### src/rtl/div_pkg.sv
// Shared types and sizing helpers for the sequential restoring divider.
package div_pkg;

  localparam int W_MAX = 16;

  typedef enum logic [1:0] {
    IDLE,
    RUN,
    DONE
  } state_t;

  // The iteration counter only has to reach W-1, so clog2(W) bits suffice (min 1).
  function automatic int cnt_width(input int w);
    return (w > 2) ? $clog2(w) : 1;
  endfunction

endpackage

### src/rtl/div_seq_ctrl_sub_unit.sv
// Parameterized N-bit ripple subtractor (d = a - b - bin) built from full-subtractor cells.
module sub_unit #(
  parameter int N = 5
) (
  input  logic [N-1:0] a,
  input  logic [N-1:0] b,
  input  logic         bin,
  output logic [N-1:0] d,
  output logic         bout
);

  logic [N:0] brw;

  assign brw[0] = bin;

  for (genvar i = 0; i < N; i++) begin : g_cell
    assign d[i]       = a[i] ^ b[i] ^ brw[i];
    assign brw[i + 1] = (~a[i] & b[i]) | (~(a[i] ^ b[i]) & brw[i]);
  end

  assign bout = brw[N];

endmodule

### src/rtl/div_seq_ctrl.sv
// Multi-cycle unsigned restoring divider, one quotient bit per clock over a shared subtractor.
// Define DIV_ZERO_CHK_EN to short-circuit b=0 straight to DONE and raise the dz flag.
module div_seq_ctrl
  import div_pkg::*;
#(
  parameter int W = 4
) (
  input  logic         clk,
  input  logic         rst_n,
  input  logic         start,
  input  logic [W-1:0] a,
  input  logic [W-1:0] b,
  output logic         busy,
  output logic         done,
  output logic [W-1:0] q,
  output logic [W-1:0] r,
  output logic         dz
);

  localparam int            CW       = cnt_width(W);
  localparam logic [CW-1:0] CNT_INIT = CW'(W - 1);

  if (W < 2 || W > W_MAX) begin : g_bad_width
    $error("div_seq_ctrl: W must lie in 2..%0d", W_MAX);
  end

  state_t        state_q;
  logic [CW-1:0] cnt_q;
  logic [W-1:0]  div_q;
  logic [W-1:0]  rem_q;
  logic [W-1:0]  quo_q;

  logic [W:0]    shifted;
  logic [W:0]    diff;
  logic          bout;
  logic          take;
  logic [W-1:0]  rem_d;
  logic [W-1:0]  quo_d;

  assign shifted = {rem_q, quo_q[W-1]};

  sub_unit #(.N(W + 1)) u_sub (
    .a   (shifted),
    .b   ({1'b0, div_q}),
    .bin (1'b0),
    .d   (diff),
    .bout(bout)
  );

  // With no borrow diff[W] is always 0 (rem < b bounds it), so folding it in is free.
  always_comb begin
    take  = ~bout & ~diff[W];
    rem_d = take ? diff[W-1:0] : shifted[W-1:0];
    quo_d = {quo_q[W-2:0], take};
  end

`ifdef DIV_ZERO_CHK_EN
  logic dz_q;
  assign dz = dz_q;
`else
  assign dz = 1'b0;
`endif

  always_ff @(posedge clk) begin
    if (!rst_n) begin
      state_q <= IDLE;
      cnt_q   <= '0;
      div_q   <= '0;
      rem_q   <= '0;
      quo_q   <= '0;
      busy    <= 1'b0;
      done    <= 1'b0;
      q       <= '0;
      r       <= '0;
`ifdef DIV_ZERO_CHK_EN
      dz_q    <= 1'b0;
`endif
    end else begin
      case (state_q)
        IDLE: begin
          if (start) begin
            div_q <= b;
            rem_q <= '0;
            quo_q <= a;
            cnt_q <= CNT_INIT;
`ifdef DIV_ZERO_CHK_EN
            if (b == '0) begin
              state_q <= DONE;
              done    <= 1'b1;
              q       <= '1;
              r       <= a;
              dz_q    <= 1'b1;
            end else begin
              state_q <= RUN;
              busy    <= 1'b1;
              dz_q    <= 1'b0;
            end
`else
            state_q <= RUN;
            busy    <= 1'b1;
`endif
          end
        end
        RUN: begin
          rem_q <= rem_d;
          quo_q <= quo_d;
          if (cnt_q == '0) begin
            state_q <= DONE;
            busy    <= 1'b0;
            done    <= 1'b1;
            q       <= quo_d;
            r       <= rem_d;
          end else begin
            cnt_q <= cnt_q - 1'b1;
          end
        end
        DONE: begin
          done    <= 1'b0;
          state_q <= IDLE;
        end
        default: state_q <= IDLE;
      endcase
    end
  end

endmodule

### config.mk
export PLATFORM = asap7
export DESIGN_NAME = div_seq_ctrl
export DESIGN_NICKNAME = d
export VERILOG_FILES = /design/src/rtl/div_pkg.sv /design/src/rtl/div_seq_ctrl_sub_unit.sv /design/src/rtl/div_seq_ctrl.sv
export SDC_FILE = /design/constraint.sdc
export NUM_CORES = 1
export LEC_CHECK = 0
export CAP_MARGIN = 20
export CORE_UTILIZATION = 38
export CORNER = TC
export DETAILED_ROUTE_END_ITERATION = 6
export DONT_BUFFER_PORTS = 1
export GPL_TIMING_DRIVEN = 0
export RECOVER_POWER = 50
export SYNTH_ARGS = -nofsm -noshare
export SYNTH_HDL_FRONTEND = slang
export SYNTH_SLANG_ARGS = --single-unit
### constraint.sdc
# times in ps, capacitances in fF
create_clock -name clk -period 440 [get_ports clk]
set_input_delay 88 -clock clk [delete_from_list [all_inputs] [get_ports clk]]
set_output_delay 88 -clock clk [all_outputs]
set_load 0.5 [all_outputs]
### asap7_excerpts/config.mk
# Excerpt of asap7/config.mk
# The design's config.mk overrides what is set with ?=.
export DONT_USE_CELLS          = *x1p*_ASAP7* *xp*_ASAP7*
export DONT_USE_CELLS          += SDF* ICG*
export PLACE_DENSITY ?= 0.60
export MIN_ROUTING_LAYER       ?= M2
export MIN_CLK_ROUTING_LAYER   ?= M4
export MAX_ROUTING_LAYER       ?= M7
### asap7_excerpts/tech.lef
# Excerpt of asap7/lef/asap7_tech_1x_201209.lef
LAYER M1
  TYPE ROUTING ;
  DIRECTION VERTICAL ;
  PITCH 0.036 ;
  WIDTH 0.018 ;
END M1
LAYER M2
  TYPE ROUTING ;
  DIRECTION HORIZONTAL ;
  WIDTH 0.018 ;
  PITCH 0.045 0.036 ;
END M2
LAYER M3
  TYPE ROUTING ;
  DIRECTION VERTICAL ;
  PITCH 0.036 ;
  WIDTH 0.018 ;
END M3
LAYER M4
  TYPE ROUTING ;
  DIRECTION HORIZONTAL ;
  PITCH 0.048 ;
  WIDTH 0.024 ;
END M4
LAYER M5
  TYPE ROUTING ;
  DIRECTION VERTICAL ;
  PITCH 0.048 ;
  WIDTH 0.024 ;
END M5
LAYER M6
  TYPE ROUTING ;
  DIRECTION HORIZONTAL ;
  PITCH 0.064 ;
  WIDTH 0.032 ;
END M6
LAYER M7
  TYPE ROUTING ;
  DIRECTION VERTICAL ;
  PITCH 0.064 ;
  WIDTH 0.032 ;
  TYPE ROUTING ;
  DIRECTION VERTICAL ;
END M7
# Excerpt of asap7/lef/asap7sc7p5t_28_R_1x_220121a.lef
SITE asap7sc7p5t
  CLASS CORE ;
  SIZE 0.054 BY 0.270 ;
END asap7sc7p5t
### asap7_excerpts/setRC.tcl
# Excerpt of asap7/setRC.tcl
# kohm/um and fF/um, for estimates until the routed wires are extracted.
set_layer_rc -layer M2 -resistance 4.62311E-02 -capacitance 1.84542E-01
set_layer_rc -layer M3 -resistance 3.63251E-02 -capacitance 1.53955E-01
set_layer_rc -layer M4 -resistance 2.03083E-02 -capacitance 1.89434E-01
set_layer_rc -layer M5 -resistance 1.93005E-02 -capacitance 1.71593E-01
set_layer_rc -layer M6 -resistance 1.18619E-02 -capacitance 1.76146E-01
set_layer_rc -layer M7 -resistance 1.25311E-02 -capacitance 1.47030E-01
set_wire_rc -signal -resistance 3.23151E-02 -capacitance 1.73323E-01
set_wire_rc -clock -resistance 5.13971E-02 -capacitance 1.44549E-01
### asap7_excerpts/cells.lib
/* Excerpt of the cell library that the flow read, with its values unchanged. Cells: for some kinds
   of gate, the type with the most instances after synthesis (run 1). Some cells of the worst setup
   path after layout (run 1) are included. Delay tables are given for some arcs of that path, cut to
   the rows and columns near its slews and loads. Of an arc's conditions, only those that set its
   delay on the path are kept. Units and nominal conditions, the same in each file, are given once.
   Other cells, attributes and tables are omitted. */
/* asap7/lib/NLDM/asap7sc7p5t_AO_RVT_TT_nldm_211120.lib.gz */
library (asap7sc7p5t_AO_RVT_TT_nldm_211120) {
  delay_model : table_lookup;
  capacitive_load_unit (1,ff);
  leakage_power_unit : "1pW";
  time_unit : "1ps";
  voltage_unit : "1V";
  nom_temperature : 25;
  nom_voltage : 0.7;
  operating_conditions (PVT_0P7V_25C) {
    process : 1;
    temperature : 25;
    voltage : 0.7;
  }
  lu_table_template (delay_template_7x7_x1) {
    variable_1 : input_net_transition;
    variable_2 : total_output_net_capacitance;
  }
  cell (AO21x1_ASAP7_75t_R) {
    area : 0.08748;
    leakage_power () {
      value : 121.333;
    }
    pin (Y) {
      direction : output;
      function : "(A1 * A2) + (B)";
    }
    pin (A1) {
      direction : input;
      capacitance : 0.556025;
    }
    pin (A2) {
      direction : input;
      capacitance : 0.57002;
    }
    pin (B) {
      direction : input;
      capacitance : 0.570737;
    }
  }
  cell (AO32x2_ASAP7_75t_R) {
    area : 0.13122;
    pin (Y) {
      direction : output;
      function : "(A1 * A2 * A3) + (B1 * B2)";
      timing () {
        related_pin : "B2";
        timing_sense : positive_unate;
        timing_type : combinational;
        when : "(A1 * A2 * !A3 * B1)";
        cell_rise (delay_template_7x7_x1) {
          index_1 ("5, 10, 20, 40");
          index_2 ("1.44, 2.88, 5.76");
          values ( \
            "28.0144, 32.4518, 39.7211", \
            "29.1716, 33.6138, 40.8822", \
            "31.4281, 35.8646, 43.13", \
            "35.9406, 40.4015, 47.6577" \
          );
        }
      }
    }
    pin (A1) {
      direction : input;
      capacitance : 0.508399;
    }
    pin (A2) {
      direction : input;
      capacitance : 0.416656;
    }
    pin (A3) {
      direction : input;
      capacitance : 0.463995;
    }
    pin (B1) {
      direction : input;
      capacitance : 0.444464;
    }
    pin (B2) {
      direction : input;
      capacitance : 0.401344;
    }
  }
}
/* asap7/lib/NLDM/asap7sc7p5t_INVBUF_RVT_TT_nldm_220122.lib.gz */
library (asap7sc7p5t_INVBUF_RVT_TT_nldm_211120) {
  cell (INVx1_ASAP7_75t_R) {
    area : 0.04374;
    leakage_power () {
      value : 51.1588;
    }
    pin (Y) {
      direction : output;
      function : "!A";
    }
    pin (A) {
      direction : input;
      capacitance : 0.619928;
    }
  }
}
/* asap7/lib/NLDM/asap7sc7p5t_OA_RVT_TT_nldm_211120.lib.gz */
library (asap7sc7p5t_OA_RVT_TT_nldm_211120) {
  cell (OA211x2_ASAP7_75t_R) {
    area : 0.11664;
    leakage_power () {
      value : 158.446;
    }
    pin (Y) {
      direction : output;
      function : "(A1 * B * C) + (A2 * B * C)";
    }
    pin (A1) {
      direction : input;
      capacitance : 0.488092;
    }
    pin (A2) {
      direction : input;
      capacitance : 0.516908;
    }
    pin (B) {
      direction : input;
      capacitance : 0.393812;
    }
    pin (C) {
      direction : input;
      capacitance : 0.404454;
    }
  }
}
/* asap7/lib/NLDM/asap7sc7p5t_SEQ_RVT_TT_nldm_220123.lib */
library (asap7sc7p5t_SEQ_RVT_TT_nldm_220123) {
  cell (DFFHQNx1_ASAP7_75t_R) {
    area : 0.2916;
    leakage_power () {
      value : 229.737;
    }
    pin (QN) {
      direction : output;
      function : "IQN";
    }
    pin (CLK) {
      direction : input;
      capacitance : 0.474736;
    }
    pin (D) {
      direction : input;
      capacitance : 0.558822;
    }
    ff (IQN,IQNN) {
      clocked_on : "CLK";
      next_state : "!D";
    }
  }
}
/* asap7/lib/NLDM/asap7sc7p5t_SIMPLE_RVT_TT_nldm_211120.lib.gz */
library (asap7sc7p5t_SIMPLE_RVT_TT_nldm_211120) {
  lu_table_template (delay_template_7x7_x1) {
    variable_1 : input_net_transition;
    variable_2 : total_output_net_capacitance;
  }
  cell (AND3x1_ASAP7_75t_R) {
    area : 0.08748;
    pin (Y) {
      direction : output;
      function : "(A * B * C)";
      timing () {
        related_pin : "C";
        timing_sense : positive_unate;
        timing_type : combinational;
        cell_rise (delay_template_7x7_x1) {
          index_1 ("10, 20");
          index_2 ("0.72, 1.44");
          values ( \
            "24.2844, 28.0267", \
            "26.0358, 29.7683" \
          );
        }
      }
    }
    pin (A) {
      direction : input;
      capacitance : 0.589755;
    }
    pin (B) {
      direction : input;
      capacitance : 0.553015;
    }
    pin (C) {
      direction : input;
      capacitance : 0.55229;
    }
  }
  cell (NAND2x1_ASAP7_75t_R) {
    area : 0.08748;
    leakage_power () {
      value : 91.2355;
    }
    pin (Y) {
      direction : output;
      function : "(!A) + (!B)";
    }
    pin (A) {
      direction : input;
      capacitance : 0.990183;
    }
    pin (B) {
      direction : input;
      capacitance : 0.990331;
    }
  }
  cell (OR3x1_ASAP7_75t_R) {
    area : 0.08748;
    pin (Y) {
      direction : output;
      function : "(A) + (B) + (C)";
      timing () {
        related_pin : "C";
        timing_sense : positive_unate;
        timing_type : combinational;
        cell_rise (delay_template_7x7_x1) {
          index_1 ("20, 40, 80");
          index_2 ("0.72, 1.44");
          values ( \
            "19.1532, 22.2542", \
            "23.645, 26.787", \
            "29.68, 32.863" \
          );
        }
      }
    }
    pin (A) {
      direction : input;
      capacitance : 0.591509;
    }
    pin (B) {
      direction : input;
      capacitance : 0.553062;
    }
    pin (C) {
      direction : input;
      capacitance : 0.553348;
    }
  }
  cell (XOR2x2_ASAP7_75t_R) {
    area : 0.16038;
    pin (Y) {
      direction : output;
      function : "(A * !B) + (!A * B)";
      timing () {
        related_pin : "B";
        timing_sense : positive_unate;
        timing_type : combinational;
        when : "!A";
        cell_rise (delay_template_7x7_x1) {
          index_1 ("40, 80");
          index_2 ("2.88, 5.76");
          values ( \
            "34.2738, 40.8107", \
            "40.6631, 47.3221" \
          );
        }
      }
    }
    pin (A) {
      direction : input;
      capacitance : 0.920837;
    }
    pin (B) {
      direction : input;
      capacitance : 0.972031;
    }
  }
}
; Word-level counts from Yosys, hierarchy flattened
; Cells that the tools add are included.
[op_classes]
n_eq_ne = 5
n_bitwise = 30
n_addsub = 1
reduce_logical = 11
n_mux = 16
[ops]
columns = operator, count
row1 = $pmux W4 S2, 2
row2 = $mux W4, 3
row3 = $not A1 Y1, 10
row4 = $reduce_and A2 Y1, 5
row5 = $and A1 B1 Y1, 9
row6 = $mux W2, 4
row7 = $pmux W2 S2, 2
row8 = $xor A1 B1 Y1, 8
row9 = $ne A2 B2 Y1 const B, 3
row10 = $reduce_and A3 Y1, 2
row11 = $logic_not A2 Y1, 2
row12 = $pmux W1 S2, 2
row13 = $reduce_bool A2 Y1, 2
row14 = $mux W1, 3
row15 = $or A1 B1 Y1, 3
row16 = $eq A2 B1 Y1 const B, 1
row17 = $eq A2 B2 Y1 const B, 1
row18 = $sub A2 B1 Y2 const B, 1
[totals]
word_cells = 72
register_bits = 26

; Depth between registers and ports, before layout
; Gate-level depths: netlist (run 1).
[depth]
depth_word = 13
mapped_depth = 11
mapped_depth_nobuf = 11

; Modules after synthesis
; Synthesis (run 1) repeated with hierarchy kept, for this count alone.
[hier_totals]
hier_cells = 151
area_unflattened_um2 = 19.114
[by_module_without_submodules]
columns = module, instances, area_per_inst_um2, cells_each, seq_area_each_um2
row1 = div_seq_ctrl, 1, 17.365, 136, 7.582
row2 = sub_unit, 1, 1.750, 15, 0.000

; Worst setup path before layout (run 1)
; OpenSTA, ideal clock, no wires.
[synth_timing]
path_type = register to register
startpoint = reg div_q[0]
endpoint = reg r[0]
required_ps = 419.7
period_less_slack_ps = 331.2
path_stages_with_launch = 12
setup_slack_ps = 108.8
n_path_buf = 0
arrival_time_ps = 310.8
path_cell_list = DFFHQNx1 > INVx1 > AND2x2 > FAx1 > INVx1 > FAx1 > INVx1 > FAx1 > XOR2x2 > OR3x1 > AND3x1 > AO32x2
[synth_between]
elab_chain_cells = 11
elab_cells_between_ends = 14
[synth_lines]
columns = item, line
row1 = start: declaration, div_seq_ctrl.sv:29  ; logic [W-1:0] div_q;
row2 = start signal: assignment, div_seq_ctrl.sv:68  ; div_q <= '0;
row3 = start signal: assignment, div_seq_ctrl.sv:82  ; div_q <= b;
row4 = $and A1 B1 Y1 (2 in a row), div_seq_ctrl_sub_unit.sv:18  ; assign brw[i + 1] = (~a[i] & b[i]) | (~(a[i] ^ b[i]) & brw[i]);
row5 = $or A1 B1 Y1, div_seq_ctrl_sub_unit.sv:18
row6 = $and A1 B1 Y1, div_seq_ctrl_sub_unit.sv:18
row7 = $or A1 B1 Y1, div_seq_ctrl_sub_unit.sv:18
row8 = $and A1 B1 Y1, div_seq_ctrl_sub_unit.sv:18
row9 = $or A1 B1 Y1, div_seq_ctrl_sub_unit.sv:18
row10 = $and A1 B1 Y1 / $xor A1 B1 Y1 (equally long branches), "div_seq_ctrl_sub_unit.sv:18, div_seq_ctrl_sub_unit.sv:17"
row11 = $not A1 Y1, div_seq_ctrl.sv:52  ; take = ~bout & ~diff[W];
row12 = $and A1 B1 Y1, div_seq_ctrl.sv:52
row13 = $mux W4 *, div_seq_ctrl.sv:53  ; rem_d = take ? diff[W-1:0] : shifted[W-1:0];
row14 = end signal: assignment, div_seq_ctrl.sv:112  ; r <= rem_d;
row15 = end: declaration, div_seq_ctrl.sv:16  ; output logic [W-1:0] r,
; Mark *: on every way between the ends. The rest lies on a longest branch, timed or not.
; A chain may end at the register's enable or synchronous reset.

; Final worst setup path (run 1)
; Ends and elaborated chain as after synthesis.

; Cells and area after synthesis (run 1), for the excerpt's cell types
[synth_cell_usage]
columns = cell, count, total_area_um2
row1 = INVx1, 27, 1.181
row2 = DFFHQNx1, 26, 7.582
row3 = OA211x2, 12, 1.400
row4 = NAND2x1, 9, 0.787
row5 = AO21x1, 8, 0.700
row6 = AND3x1, 7, 0.612
row7 = OR3x1, 3, 0.262
row8 = XOR2x2, 1, 0.160
row9 = AO32x2, 1, 0.131
row10 = types not in the excerpt (15), 45, 4.753
row11 = all cells, 139, 17.569

; Slew, load and delay along the final worst setup path (run 1)
; Loads are pin plus wire capacitance. Wire resistance can move a delay away from a plain table lookup.
[layout_launch]
path_type = register to register
launch_clock_arrival_ps = 48.5
[layout_path_arcs]
columns = cell, arc, edges, input_wire_delay_ps, in_slew_ps, fanout, output_load_fF, arc_delay_ps, out_arrival_ps
row1 = DFFHQNx1, CLK->QN, rise->rise, 0.0, 40.9, 3, 2.55, 68.4, 116.9
row2 = INVx1, A->Y, rise->fall, 0.1, 34.7, 2, 1.15, 14.9, 131.8
row3 = AND2x2, A->Y, fall->fall, 0.1, 16.2, 1, 1.59, 24.3, 156.2
row4 = FAx1, CI->CON, fall->rise, 0.1, 11.2, 1, 0.71, 20.3, 176.6
row5 = INVx1, A->Y, rise->fall, 0.0, 36.9, 1, 1.54, 17.5, 194.2
row6 = FAx1, CI->CON, fall->rise, 0.1, 19.4, 1, 0.64, 22.3, 216.5
row7 = INVx1, A->Y, rise->fall, 0.0, 36.2, 1, 1.59, 17.6, 234.2
row8 = FAx1, CI->CON, fall->rise, 0.1, 19.6, 2, 2.06, 33.7, 268.0
row9 = XOR2x2, B->Y, rise->rise, 0.1, 56.4, 6, 4.96, 41.4, 309.6
row10 = OR3x1, C->Y, rise->rise, 0.7, 29.1, 2, 1.20, 23.2, 333.5
row11 = AND3x1, C->Y, rise->rise, 0.1, 14.6, 1, 0.50, 23.9, 357.5
row12 = AO32x2, B2->Y, rise->rise, 0.0, 11.9, 1, 0.69, 27.3, 384.8
[layout_capture]
arrival_time_ps = 384.8
required_ps = 480.4
setup_slack_ps = 95.6

==> summary.txt, run 1 <==
Power
  – P_sw: 0.0000436 W
  – Clock power share: roughly 18%
  – Peak supply drop: approximately 0.0014 V
  – P per Cell Area: ~7900 mW/mm²
  – Reg power frac: between 50% and 60%
  – Combinational share of power: about a quarter
  – Switching share of power: about 29%
  – P_int: 0.000106 W
  – Leak pwr: between 15 and 20 nW

Floorplanning
  – Die Area: 77.4 µm²
  – Io pins: 22
  – Chip height: a little under 9 µm
  – Site Rows: 24
  – CORE AREA: approximately 44 µm²
  – Die width: 8.80 µm
  – Initial Util: between 40% and 50%

Worst setup path
  – Critical path arrival: 385 ps
  – CP Launch Type: flip-flop
  – Worst Path Required: roughly 480 ps
  – Worst setup EP type: flip-flop
  – Critical path fanouts, max: 6
  – Critical path type: flip-flop to flip-flop

Clock tree
  – Cts bufs inserted: 3
  – Hold-fix buffers, CTS: 0
  – # H-tree levels: 1
  – Postcts setup bufs: 0
  – Worst skew pair latency: ~50 ps
  – Post_cts resized: 0
  – Root Buffer: BUFx2
  – CTS clk-pin slew, worst paths: around 41 ps
  – CTS tree: built
  – Clock buffer depth: 2
  – Clock Sinks: 26

Placement
  – PortBufs: 0
  – Placer Congestion: approximately 0.48
  – Pre-CTS setup slack: ~94 ps
  – Final HPWL DP: roughly 230 µm

Timing
  – Unrepaired setup endpoints after global routing: no
  – Final Setup Violations: 0
  – Fin crit share: 78.3%
  – Final worst slack: ~96 ps
  – Tmin final: 344 ps
  – Setup TNS: 0 ps
  – Worst slew pin tran: around 72 ps
  – Fin. Hold Viols: 0
  – Max_slew headroom: 77.5%
  – Skew final: between 5 and 6 ps
  – Final Slew Violations: 0
  – Max Fclk: between 2000 and 3000 MHz

Synth
  – Synth Area per Inst: 0.126 µm²
  – Syn nets: 153
  – Yosys warns: 1
  – Most common cell in the netlist: INVx1
  – Register area share after synthesis: 43.2%
  – Async set-reset flop share out of synthesis: 0%
  – Prevailing post-synth register cell: DFFHQNx1
  – Post-synthesis cell count: around 140
  – Synth cell types: 24
  – #FFs+latches synth: 26
  – Most frequent cells after synthesis: 27 x INVx1, 26 x DFFHQNx1, 12 x OA211x2, 12 x OA21x2, 9 x NAND2x1
  – Area of the mapped netlist: 17.6 µm²
  – Synth area leaders: DFFHQNx1 43%, OA211x2 8.0%, OA21x2 7.0%, INVx1 6.7%, NAND2x1 4.5%
  – Share of the synthesized area in the top cell type: 43.2%
  – Cell taking the most area after synthesis: DFFHQNx1

Global route
  – Grt ovf: 0
  – Largest net degree at the start of global routing: 14
  – First-pass GRT wire length: approximately 490 µm
  – Global Route Usage Sum: 4.97%
  – Vias in the first global route: 1065

Route
  – WL final: between 200 and 300 µm
  – 1st-pass router iterations: 4
  – M2 Routed Length: roughly 120 µm
  – DR top layer: M5
  – ANT nets after route: 0
  – Routed M3 length: around 130 µm
  – Vias: around 1100
  – Average via count per standard cell: a little under 6
  – M4 WL: ~28 µm
  – Post-DR wirelength/cell: around 1.6 µm
  – DRC viols: 0
  – 1st-iter DRT viols: 13

Final layout
  – Nets@finish: 158
  – # fillers: between 200 and 250
  – Share of layout cells above drive strength 1: between 30 and 40%
  – Area delta synth->final: 8.30%
  – Diode count: 0

Hold path
  – Min-Delay Path Class: primary input to flip-flop

Job
  – Max Cap Violations: 0

Outcome
  – Status: completed
layer usage:
| layer | GRT usage, % | vias to the layer above |
|---|---|---|
| M7 | 0 | - |
| M5 | 2.53 | 0 |
| M3 | 8.94 | 40 |
| M6 | 0 | 0 |
| M4 | 2.25 | 13 |
| M2 | 10.8 | 600 |
| M1 | - | 458 |
flip-flops by register name (all words and copies together), names as in the netlist:
signal and flops:
q 4, busy 1, div_q 4, cnt_q 2, done 1, r 4, state_q 2, rem_q 4
quo_q 4
area by class of cell:
cell class	count	area (µm²)	share of cell area (%)
tie cells	1	0.0437	0.230
clock buffers	3	0.219	1.15
well taps	48	1.40	7.36
multi-input cells	77	8.05	42.3
plain buffers	7	0.510	2.68
flip-flops and latches	26	7.58	39.8
inverters	28	1.22	6.44
worst max-delay path, cell delays in order, from the launching register on:
cell and delay (ps):
DFFHQNx1 68, INVx1 15, AND2x2 24, FAx1 20, INVx1 18, FAx1 22
INVx1 18, FAx1 34, XOR2x2 41, OR3x1 23, AND3x1 24, AO32x2 27
final timing paths:
path | endpoint | slack, ps | from | cells past startpoint
max | r[0] | 96 | div_q[0] | 11
min | quo_q[0] | 56 | a[0] | 2
max reg2reg | r[0] | 96 | div_q[0] | 11
min reg2reg | r[0] | 73 | div_q[0] | 2
cell usage in the layout (no fill, tap or decap):
| cell type | instances |
|---|---|
| DFFHQNx1 | 26 |
| AO21x1 | 8 |
| FAx1 | 3 |
| XNOR2x2 | 1 |
| XOR2x2 | 1 |
| AND3x1 | 7 |
| AO33x2 | 1 |
| OA211x2 | 12 |
| AO32x2 | 1 |
| OR2x2 | 4 |
| OR3x1 | 4 |
| AND2x2 | 7 |
| BUFx2 | 10 |
| NAND2x1 | 9 |
| INVx1 | 28 |
| AO32x1 | 4 |
| AND4x1 | 1 |
| TIELOx1 | 1 |
| OA21x2 | 12 |
| OAI21x1 | 2 |
cells by family after synthesis:
| group | share of synthesized area (%) |
|---|---|
| AO/OA/AOI/OAI | 24.5 |
| buffers and inverters | 10.6 |
| AND/OR/NAND/NOR | 16.2 |
| flip-flops | 43.2 |
| adder cells (fa/ha/maj) | 3.49 |
| XOR/XNOR | 1.83 |
| other | 0.249 |
power groups by stage:
stage	clock, W	sequential, W	combinational [W]
final	0.0000271	0.0000826	0.0000399
after floorplan	0	0.0000857	0.0000368
after global routing	0.0000297	0.0000830	0.0000421
after CTS	0.0000278	0.0000828	0.0000408
after global placement	0	0.0000860	0.0000403
after detailed placement	0	0.0000861	0.0000406
through the flow:
| stage | instances | instance area, µm² | hold WS, ps | util, % | total power (W) |
|---|---|---|---|---|---|
| after floorplan | 139 | 17.6 | 70.7 | - | 0.000122 |
| after global placement | 187 | 19.0 | 74.4 | 43.4 | 0.000126 |
| after detailed placement | 187 | 19.0 | 75.1 | 43.4 | 0.000127 |
| after CTS | 190 | 19.2 | 54.0 | 43.9 | 0.000151 |
| after global routing | 190 | 19.0 | 52.8 | 43.5 | 0.000155 |
| final | 190 | 19.0 | 55.5 | 43.5 | 0.000150 |
No activity file was read; power rests on OpenSTA's default activity.
==> run 2, diff against run 1 <==
clock period = 350 ps   (was 440 ps; I/O delays follow)
==> run 2 against run 1 <==
Compared with the run above:
- first-iteration DRC count grew 120%
- sequential power grew 26%
- non-clock buffer count grew 3
- utilization grew 0.77 points
- clock skew grew 0.058 ps
- cell count grew 1.6%
- setup slack lost 80 ps
- final area grew 1.8%
- die area is the same
- sequential share of layout area shrank 0.69 points
- critical path type unchanged
==> summary.txt, run 2 (same netlist as run 1, synthesis figures left out) <==
Worst setup path
  – Reg2Reg Depth: 11
  – Critical path type: flip-flop to flip-flop
  – Worst Path Required: around 390 ps
  – Critical path arrival: approximately 370 ps
  – Worst setup EP type: flip-flop
  – FF-to-FF setup slack: 15 ps
  – CP Launch Type: flip-flop
  – RR Endpoint: r[0]
  – Critical path fanouts, max: 6
  – R2r startpoint: div_q[0]

Power
  – Leak pwr: approximately 16 nW
  – Peak supply drop: around 0.0018 V
  – P per Cell Area: around 10000 mW/mm²

Clock tree
  – CTS clk-pin slew, worst paths: between 40 and 50 ps
  – Hold-fix buffers, CTS: 0
  – # H-tree levels: 1
  – Worst skew pair latency: between 50 and 60 ps
  – Clock buffer depth: 2
  – Clock Sinks: 26
  – CTS tree: built
  – Cts bufs inserted: 3
  – Root Buffer: BUFx2

Final layout
  – Area delta synth->final: 10.2%
  – Commonest non-fill, non-tap cell in the layout: INVx1
  – Post-Layout Cell Count: a little under 200
  – Util after Layout: 44.3%
  – Nets@finish: roughly 160
  – Final Cell Area: 19.4 µm²
  – Diode count: 0
  – Share of layout cells above drive strength 1: a little under two fifths
  – Most frequent cells in the layout: 27 x INVx1, 26 x DFFHQNx1, 12 x OA211x2, 12 x OA21x2

Floorplanning
  – Io pins: 22
  – Die Area: a little under 80 µm²
  – Die width: roughly 9 µm
  – Initial Util: ~40%
  – Site Rows: 24
  – Chip height: about 9 µm
  – CORE AREA: 43.7 µm²

Route
  – ANT nets after route: 0
  – 1st-pass router iterations: 4
  – Post-DR wirelength/cell: 1.55 µm
  – Average via count per standard cell: ~6
  – WL final: 299 µm
  – 1st-iter DRT viols: 28
  – DRC viols: 0
  – Vias: between 1000 and 1500

Job
  – Max Cap Violations: 0

Timing
  – Skew final: 5.58 ps
  – Final Setup Violations: 0
  – Max Fclk: around 3000 MHz
  – Fin. Hold Viols: 0
  – Max_slew headroom: between 70% and 80%
  – Fin crit share: approximately 96%
  – Setup TNS: 0 ps
  – Worst slew pin tran: between 60 and 70 ps
  – Final Slew Violations: 0
  – Tmin final: between 300 and 400 ps
  – Final worst slack: ~15 ps
  – Unrepaired setup endpoints after global routing: no

Global route
  – Top Usage Layer GRT: M2
  – Largest net degree at the start of global routing: 14
  – Vias in the first global route: approximately 1100
  – GR Layer Usage M4: approximately 2.3%
  – GR Util M3: 8.94%
  – Global Route Usage Sum: around 5.0%
  – Grt ovf: 0
  – First-pass GRT wire length: 486 µm
  – M2 Usage GRT: between 10% and 20%

Placement
  – Placer Congestion: around 0.48
  – Placed Area: approximately 19 µm²
  – PortBufs: 0
  – Cell count after placement: 187
  – Final HPWL DP: between 200 and 250 µm
  – Pre-CTS setup slack: between 4 and 5 ps

Outcome
  – Status: completed

Hold path
  – Worst hold path depth: 2
  – Hold wc startpoint: a[0]
  – Min-Delay Path Class: primary input to flip-flop
  – Hold-critical path endpoint: quo_q[0]
## run 2: final cells by class
| class | count | area, µm² |
|---|---|---|
| fillers | 242 | 24.4 |
| multi-input cells | 77 | 8.06 |
| flip-flops and latches | 26 | 7.58 |
| well taps | 48 | 1.40 |
| inverters | 28 | 1.27 |
| plain buffers | 7 | 0.525 |
| repair buffers | 3 | 0.262 |
| clock buffers | 3 | 0.219 |
| tie cells | 1 | 0.0437 |
## run 2: worst max path at each step
stage	startpoint	endpoint	slack, ps	cells after the start
finish	div_q[0]	r[0]	15	11
floorplan	div_q[0]	r[0]	19	11
global route	div_q[0]	r[0]	2	11
global placement	div_q[0]	r[0]	7	11
CTS	div_q[0]	r[0]	1	11
detailed placement	div_q[0]	r[0]	4	11
## run 2: stage by stage
stage	power, W	hold WS [ps]
detailed placement	0.000159	75.1
floorplan	0.000154	70.7
global placement	0.000159	74.4
CTS	0.000190	36.0
global route	0.000197	34.8
finish	0.000190	37.6
## run 2: worst max-delay path: stages, from the launching register on
cell      delay [ps]
DFFHQNx1          61
INVx1             13
AND2x2            23
FAx1              20
INVx1             18
FAx1              22
INVx1             18
FAx1              34
XOR2x2            41
OR3x1             23
AND3x1            24
AO32x2            27
## run 2: timing repair
action,in CTS,in global routing
setup endpoints to repair,0,4
setup buffers,0,3
gates resized for setup,0,0
hold endpoints to repair,0,0
## run 2: power by group
group / switching, W / total (W) / leakage [nW] / internal (W)
registers: 0.00000494 / 0.000104 / 5.83 / 0.0000987
clock network: 0.0000252 / 0.0000342 / 0.205 / 0.00000903
logic: 0.0000253 / 0.0000523 / 9.79 / 0.0000270
## run 2: routing by layer
layer,wire length [µm],vias up
M7,0,-
M6,0,0
M5,14,0
M4,28,12
M3,129,52
M2,126,627
M1,-,464
==> run 3, diff against run 2 <==
ABC_AREA = 1   (was default)
==> run 3 against run 2 <==
Compared with the run above:
- die area up 9.2%
- setup slack worse by 2.3 ps
- synthesized cell count up 9.4%
- register-to-register slack worse by 2 ps
- first-iteration DRC count down 71%
- sequential share of layout area down 4.4 points
- total power up 7.0%
- clock power about the same
- via count up 0.17%
- largest power group unchanged
==> summary.txt, run 3 <==
Route
  – 1st-iter DRT viols: 8
  – WL final: around 300 µm
  – Average via count per standard cell: between 5 and 6
  – Routed M3 length: ~150 µm
  – DRC viols: 0
  – Vias: 1157
  – ANT nets after route: 0
  – Post-DR wirelength/cell: approximately 1.4 µm
  – DR top layer: M5
  – M4 WL: 27 µm
  – 1st-pass router iterations: 2
  – M2 Routed Length: roughly 120 µm

Global route
  – Vias in the first global route: roughly 1200
  – Largest net degree at the start of global routing: 14
  – Grt ovf: 0
  – Global Route Usage Sum: under 10%
  – First-pass GRT wire length: ~510 µm

Floorplanning
  – Io pins: 22
  – Die Area: 84.5 µm²
  – Die width: approximately 9.2 µm
  – Site Rows: 26
  – Initial Util: between 30 and 40%
  – Chip height: slightly above 9 µm
  – CORE AREA: between 50 and 60 µm²

Final layout
  – Footprint of the multi-input gates: 10.4 µm²
  – Area delta synth->final: 11.0%
  – Diode count: 0
  – Nets@finish: approximately 180
  – Post-Layout Cell Count: roughly 210
  – Commonest non-fill, non-tap cell in the layout: DFFHQNx1
  – Most frequent cells in the layout: 26 x DFFHQNx1, 25 x INVx1, 23 x AOI21x1
  – Seq. cell area: roughly 7.6 µm²
  – Share of layout cells above drive strength 1: 21.9%
  – # fillers: between 200 and 300

Timing
  – Final worst slack: about 13 ps
  – Worst slew pin tran: approximately 85 ps
  – Max Fclk: 2970 MHz
  – Unrepaired setup endpoints after global routing: yes
  – Max_slew headroom: 73.6%
  – Tmin final: around 340 ps
  – Final Slew Violations: 0
  – Setup TNS: 0 ps
  – Final Setup Violations: 0
  – Fin. Hold Viols: 0
  – Fin crit share: 96.2%
  – Skew final: ~5 ps

Synth
  – #FFs+latches synth: 26
  – Syn nets: about 170
  – Most frequent cells after synthesis: 26 x DFFHQNx1, 24 x INVx1, 23 x AOI21x1
  – Synth area leaders: DFFHQNx1 39%, AOI21x1 14%, OAI21x1 8.3%, NOR2x1 7.1%, INVx1 5.3%
  – Post-synthesis cell count: between 150 and 200
  – Area of the mapped netlist: 19.7 µm²
  – Synth Area per Inst: about 0.13 µm²
  – Prevailing post-synth register cell: DFFHQNx1
  – Cell taking the most area after synthesis: DFFHQNx1
  – Async set-reset flop share out of synthesis: 0%
  – Most common cell in the netlist: DFFHQNx1
  – Register area share after synthesis: between 30% and 40%
  – Yosys warns: 1
  – Share of the synthesized area in the top cell type: slightly below 40%
  – Synth cell types: 25

Power
  – Peak supply drop: ~0.0024 V
  – Switching share of power: between 30% and 40%
  – Reg power frac: between 50% and 60%
  – Combinational share of power: between 30% and 40%
  – P per Cell Area: between 9000 and 10000 mW/mm²
  – P_int: ~0.00013 W
  – Clock power share: 16.8%
  – P_sw: between 0.00007 and 0.00008 W
  – Leak pwr: 16.3 nW

Clock tree
  – # H-tree levels: 1
  – Cts bufs inserted: 3
  – Clock Sinks: 26
  – CTS clk-pin slew, worst paths: ~42 ps
  – Clock buffer depth: 2
  – Worst skew pair latency: roughly 51 ps
  – Post_cts resized: 0
  – Root Buffer: BUFx2
  – CTS tree: built
  – Hold-fix buffers, CTS: 0

Worst setup path
  – Critical path type: flip-flop to flip-flop
  – Worst setup EP type: flip-flop
  – CP Launch Type: flip-flop
  – Critical path fanouts, max: 5
  – Critical path arrival: between 300 and 400 ps
  – Worst Path Required: slightly below 400 ps

Placement
  – PortBufs: 0
  – Placer Congestion: roughly 0.5
  – Pre-CTS setup slack: -17.9 ps
  – Final HPWL DP: 250 µm
  – Cell count after placement: 204

Hold path
  – Min-Delay Path Class: primary input to flip-flop

Job
  – Max Cap Violations: 0

Outcome
  – Status: completed
==> run 3: cell count changes after synthesis, moves of 4 or more <==
cell     previous run  this run
AOI21x1             0        23
NOR2x1              0        16
OA211x2            12         0
OAI21x1             2        14
OA21x2             12         5
AND2x2              7         1
AND3x1              7         1
AO32x1              4         0
NAND2x1             9         5
==> run 3: cell type report <==
class | count | area share, %
tie | 1 | 0.200
inverter | 29 | 6.28
clock buffer | 3 | 1.00
sequential | 26 | 34.7
timing repair buffer | 5 | 2.00
multi-input combinational | 92 | 47.4
buffer | 4 | 1.40
tap | 52 | 6.95
==> run 3: worst paths after layout <==
| kind | startpoint | to | slack [ps] | cells after the start |
|---|---|---|---|---|
| hold reg to reg | div_q[1] | div_q[1] | 51 | 1 |
| hold / removal | b[2] | div_q[2] | 15 | 2 |
| setup / recovery | quo_q[3] | rem_q[2] | 13 | 12 |
| setup reg to reg | quo_q[3] | rem_q[2] | 13 | 12 |
==> run 3: kinds of logic after synthesis <==
kind of cell / synth area share, %
simple gates: 17.9
buf+inv: 8.60
xor+xnor: 2.45
fa+ha+maj: 3.11
compound gates: 29.2
other cells: 0.222
flops: 38.5
==> run 3: stage by stage <==
step / power [W] / util (%) / hold WS, ps / instance area [µm²]
after floorplan: 0.000164 / - / 51.4 / 19.7
after global placement: 0.000169 / 42.3 / 52.7 / 21.2
after detailed placement: 0.000170 / 42.3 / 53.2 / 21.2
after CTS: 0.000203 / 43.1 / 16.0 / 21.6
after global routing: 0.000211 / 43.6 / 15.3 / 21.8
final: 0.000203 / 43.6 / 15.2 / 21.8
==> run 3: layer usage <==
metal	GRT usage [%]	vias to the layer above
M1	-	488
M2	9.50	621
M3	9.49	39
M4	2.81	9
M5	0.994	0
M6	0	0
M7	0	-
==> run 3: power by group through the flow <==
| stage | registers, W | clock network (W) | logic [W] |
|---|---|---|---|
| final | 0.000106 | 0.0000342 | 0.0000636 |
| after global routing | 0.000106 | 0.0000369 | 0.0000674 |
| after CTS | 0.000106 | 0.0000346 | 0.0000621 |
| after detailed placement | 0.000110 | 0 | 0.0000598 |
| after global placement | 0.000110 | 0 | 0.0000590 |
| after floorplan | 0.000110 | 0 | 0.0000549 |
==> run 3: worst max-delay path: stages, from the launching register on <==
cell,delay [ps]
DFFHQNx1,63
INVx1,15
NOR2x1,14
FAx1,23
INVx1,18
FAx1,23
INVx1,19
FAx1,24
BUFx3,30
XNOR2x2,43
NOR2x1,18
OAI21x1,14
AOI21x1,15
==> run 3: repair_timing <==
| item | in CTS | in global routing |
|---|---|---|
| pin swaps | 1 | 2 |
| endpoints found under the setup margin | 9 | 6 |
| setup buffers | 2 | 3 |
